## config.mk

```make
export PLATFORM = asap7
export DESIGN_NAME = sipo_rx
export DESIGN_NICKNAME = d
export VERILOG_FILES = /design/src/rtl/sipo_rx.sv
export SDC_FILE = /design/constraint.sdc
export NUM_CORES = 1
export LEC_CHECK = 0
export BUFFER_PORTS_ARGS = -buffer_cell BUFx4_ASAP7_75t_R
export CAP_MARGIN = 20
export CORE_MARGIN = 3
export CORE_UTILIZATION = 30
export CORNER = BC
export DETAILED_ROUTE_END_ITERATION = 10
export SLEW_MARGIN = 10
export SYNTH_ARGS = -nofsm -noshare
export SYNTH_HDL_FRONTEND = slang
export SYNTH_SLANG_ARGS = --single-unit
```

## constraint.sdc

```tcl
# times in ps, capacitances in fF
create_clock -name clk -period 180 [get_ports clk]
set_clock_uncertainty 20 [all_clocks]
set_input_delay 36 -clock clk [delete_from_list [all_inputs] [get_ports clk]]
set_output_delay 36 -clock clk [all_outputs]
set_load 0.5 [all_outputs]
```

## src/rtl/sipo_rx.sv

```systemverilog
// Serial-in/parallel-out receiver: collects MSB-first bits into a WIDTH-bit word
// presented on a valid/ready handshake. Optional parity: define SIPO_RX_PARITY_EN.
module sipo_rx #(
    parameter int WIDTH = 4,
    localparam int CW = $clog2(WIDTH + 1)
) (
    input  logic             clk,
    input  logic             rst,
    input  logic             s_in,
    input  logic             s_en,
    input  logic             p_ready,
    output logic [WIDTH-1:0] p_data,
    output logic             p_valid,
    output logic             overrun,
    output logic [CW-1:0]    bit_cnt
`ifdef SIPO_RX_PARITY_EN
    ,
    output logic             parity_err
`endif
);

`ifdef SIPO_RX_PARITY_EN
    typedef enum logic [1:0] {COLLECT, PARITY, FULL} state_t;
`else
    typedef enum logic [1:0] {COLLECT, FULL} state_t;
`endif

    state_t           state;
    logic [WIDTH-1:0] shift_reg;

    always_ff @(posedge clk) begin
        if (rst) begin
            state     <= COLLECT;
            shift_reg <= '0;
            p_data    <= '0;
            p_valid   <= 1'b0;
            overrun   <= 1'b0;
            bit_cnt   <= '0;
`ifdef SIPO_RX_PARITY_EN
            parity_err <= 1'b0;
`endif
        end else begin
            case (state)
                COLLECT: begin
                    if (s_en) begin
                        shift_reg <= {shift_reg[WIDTH-2:0], s_in};
                        if (bit_cnt == CW'(WIDTH - 1)) begin
                            p_data  <= {shift_reg[WIDTH-2:0], s_in};
                            bit_cnt <= '0;
`ifdef SIPO_RX_PARITY_EN
                            state   <= PARITY;
`else
                            state   <= FULL;
                            p_valid <= 1'b1;
`endif
                        end else begin
                            bit_cnt <= bit_cnt + CW'(1);
                        end
                    end
                end
`ifdef SIPO_RX_PARITY_EN
                PARITY: begin
                    if (s_en) begin
                        parity_err <= ^{p_data, s_in};
                        p_valid    <= 1'b1;
                        state      <= FULL;
                    end
                end
`endif
                FULL: begin
                    if (p_ready) begin
                        p_valid <= 1'b0;
                        state   <= COLLECT;
                        // A bit arriving on the handoff cycle starts the next word.
                        if (s_en) begin
                            shift_reg <= {shift_reg[WIDTH-2:0], s_in};
                            bit_cnt   <= CW'(1);
                        end
                    end else if (s_en) begin
                        overrun <= 1'b1;
                    end
                end
                default: state <= COLLECT;
            endcase
        end
    end

endmodule

```

# Yosys cells after proc, flatten, opt, wreduce, memory -nomap -nowiden
# Cells that the tools add are included.
[word_totals] ff_bits=15 latch_bits=0 mem_bits_rw=0 rom_bits=0 inputBits=5 output_inout_bits=9 mem_count=0
[classes] addsub=1 multipliers=0 div=0 n_lt_le_gt_ge=0 eq_ne=6 n_shift=0 mux=16 n_bitwise=1 reduce_logical=8
[op_table] cell="$mux W3" count=4
[op_table] cell="$reduce_and A3 Y1" count=3
[op_table] cell="$mux W4" count=2
[op_table] cell="$ne A2 B2 Y1 const B" count=4
[op_table] cell="$pmux W4 S2" count=1
[op_table] cell="$reduce_and A4 Y1" count=2
[op_table] cell="$mux W2" count=3
[op_table] cell="$pmux W3 S2" count=1
[op_table] cell="$pmux W2 S2" count=1
[op_table] cell="$add A3 B1 Y3 const B" count=1
[op_table] cell="$eq A3 B2 Y1 const B" count=1
[op_table] cell="$mux W1" count=3
[op_table] cell="$eq A2 B1 Y1 const B" count=1
[op_table] cell="$logic_not A2 Y1" count=1
[op_table] cell="$pmux W1 S2" count=1
[op_table] cell="$reduce_and A2 Y1" count=1
[op_table] cell="$reduce_bool A2 Y1" count=1
[op_table] cell="$not A1 Y1" count=1

# Longest topological paths before layout
[depth] ltp_word=4 mapped_depth=3

# Worst setup path after synthesis
# OpenSTA, ideal clock, no wires.
[synth_timing] path_type="reg-to-reg" from="register state[0]" to="register p_data[0]" arrival_time_ps=115.8 path_slack_ps=29.0 path_stages_with_launch=4 n_path_buf=0 period_less_slack_ps=151.0 path_cell_list="DFFHQNx1 -> AND3x4 -> NAND2x1 -> OA211x2"
[synth_between] elab_chain_len=2
[synth_lines] item="start: declaration" line_no="28" source="state_t state;"
[synth_lines] item="start signal: assignment" line_no="33" source="state <= COLLECT;"
[synth_lines] item="start signal: assignment" line_no="53" source="state <= FULL;"
[synth_lines] item="start signal: assignment" line_no="73" source="state <= COLLECT;"
[synth_lines] item="$logic_not A2 Y1" line_no="43" source="case (state)"
[synth_lines] item="$reduce_and A3 Y1 (no line)"
[synth_lines] item="end signal: assignment" line_no="48" source="p_data <= {shift_reg[WIDTH-2:0], s_in};"
[synth_lines] item="end: declaration" line_no="12" source="output logic [WIDTH-1:0] p_data,"
# No other way between the ends.
# A chain may end at the register's enable or synchronous reset.

==> reports/qor.txt <==
most frequent cells in the layout: 13 x INVx1, 13 x BUFx4, 11 x DFFHQNx1
share of layout cells above drive strength 1: 50.00%
die height: 10.98 um
grt total ovfl: 0
global-route wire length before repair: 231 um
VDD IR max: 6426 uV
max FFs per register: 4
RSZ-0062 raised after global routing: false
Rel. slew slack: 87.25%
vias in the first global route: 485
Req. time, crit path: 124 ps
Worst Reg-to-Reg Cells: 3
Setup CP Type: reg -> out
setup slack, reg-to-reg: 30 ps
horizontal die dimension: 10.98 um
routed wl M4: 18 um
Fmax: 5792 MHz
Fillers: 123
via count: 549
CTS Buffer Depth: 2
M3 wire len: 66 um
Distinct cells, synth: 15
multi-input combinational cell area: 3.310 um2
Worst Hold Class: in -> reg
storage element area: 3.514 um2
TritonCTS Buffers: 3
Synth Cell Area: 7.436 um2
# setup viols final: 0
Tmin final: 172.6 ps
Slew Limit Fails: 0
I/O pin cnt: 14
Skew-Pair Late Insertion Delay: 30 ps
worst-margin pin slew: 40.80 ps
TritonCTS clock tree: built
Largest stage delay, worst path: 55 ps
slowest cell on the critical path: DFFHQNx2
Initial DRT Pass Iterations: 4
clock sinks: 12
# Post-CTS Setup Buffers: 0
sequential area share after synthesis: 47.06%
Power Dens Cells: 20480 mW/mm2
antenna cells: 0
Synth Net Count: 63
Critical path origin: state[0]$_SDFFE_PP0P_
Post-layout nets: 82
drt drc: 0
initial core utilization: 32.97%
Tcrit/Tclk final: 95.91%
routed len/inst: 1.391 um
overall routing resource usage: 1.557%
Warnings, synthesis: 1
Worst Path Buf+Inv: 2
worst r2r dst: p_data[3]$_SDFFE_PP0P_
status: complete, no violations
Post-Syn Instances: 58
Detailed Route WL: 153 um
R2R Path Start: state[0]$_SDFFE_PP0P_
drt via density: 4.991
Clock Pin Slew Worst Setup and Hold Paths: 17 ps
dpl hpwl: 125.5 um
startpoint types: flop
Worst Min Path Start: rst
final hold vios: 0
Placement Rows: 17
CP endpoint: p_valid
slack of the critical path: 7.356 ps
Post-Place Setup Slack: 23.25 ps
CP Depth: 2
CP arrival: 117 ps
Clock Tree Root: BUFx2
CP cell instances: INVx2 -> BUFx4
crit-path max FO: 7
port bufs: 13
GP Congestion: 0.4484
H-tree Lvls: 1
critical path's top delay family: flip-flops
largest net degree at the start of global routing: 11
die footprint: 120.5 um2
TNS Setup: 0 ps
core area: 22.56 um2
Synth Register Bits: 12
Initial DRC Count: 15
max-cap violations: 0
Leak: 6.525 nW
Area Overhead vs Synth: 36.86%
M2 WL: 58 um
syn avg cell area: 0.1282 um2
crit end category: output port
post-route ant nets: 0
[where the power goes]
group	switching, mW	internal (mW)	leakage [nW]	total (mW)
registers	0.00307	0.106	2.00	0.109
logic	0.0120	0.0174	4.30	0.0294
clock network	0.0346	0.0357	0.217	0.0703
[Yosys cell counts, drive strengths merged]
library cell	n	area (um2)
OR2	2	0.1750
AO32	1	0.1166
AOI21	1	0.1166
OA21	3	0.3062
NOR2	3	0.2624
DFFHQN	12	3.499
OAI21	1	0.1166
AO21	4	0.3499
INV	14	0.6269
AND2	3	0.2624
NAND2	3	0.2624
AND3	1	0.2041
OA211	9	1.050
OR3	1	0.08748
[worst reg2reg max path, stage delays in order, from the launching register on]
cell and delay (ps):
DFFHQNx2 55, AND3x4 27, NAND2x1 17, OA211x2 25
[cells by family (layout without fill, tap and decap cells)]
kind of cell    count (synthesis)  count (layout)  synth area share, %
simple gates                   13              13                16.86
flops                          12              12                47.06
buf+inv                        14              32                8.431
compound gates                 19              19                27.65
[worst min-delay path by stage]
stage                                        to  depth (start not counted)
after CTS                 state[0]$_SDFFE_PP0P_                          3
final                     state[0]$_SDFFE_PP0P_                          3
after detailed placement   overrun$_SDFFE_PP0P_                          2
after floorplan           state[0]$_SDFFE_PP0P_                          1
after global placement     overrun$_SDFFE_PP0P_                          2
after global routing       overrun$_SDFFE_PP0P_                          3
[metal layers]
| metal | vias to the layer above | share of wire, % | track usage, % |
|---|---|---|---|
| M1 | 227 | - | - |
| M2 | 278 | 38 | 2.960 |
| M3 | 34 | 43 | 2.566 |
| M7 | - | 0 | 0 |
| M5 | 0 | 5.2 | 0.5599 |
| M6 | 0 | 0 | 0 |
| M4 | 10 | 12 | 1.666 |
[cell type report]
class	count	area share (%)
Multi-Input combinational cell	32	32.52
Timing Repair Buffer	14	13.75
Clock buffer	4	3.295
Tap cell	34	9.742
Inverter	14	6.160
Sequential cell	12	34.53
[metrics by stage]
step | total power, mW | utilization, % | cell area [um2] | hold WS [ps] | instances
after floorplan | 0.1307 | - | 7.436 | 10.73 | 58
after global placement | 0.1416 | 43.25 | 9.754 | 25.77 | 105
after detailed placement | 0.1414 | 43.25 | 9.754 | 25.55 | 105
after CTS | 0.2103 | 45.05 | 10.16 | 5.413 | 110
after global routing | 0.2159 | 45.12 | 10.18 | 6.708 | 110
final | 0.2084 | 45.12 | 10.18 | 8.186 | 110
[repair_timing]
action	CTS	global route
gates resized for setup	0	1
endpoints found under the hold margin	2	0
hold buffers	1	0
endpoints found under the setup margin	0	1
No activity file was read; power rests on OpenSTA's default activity.
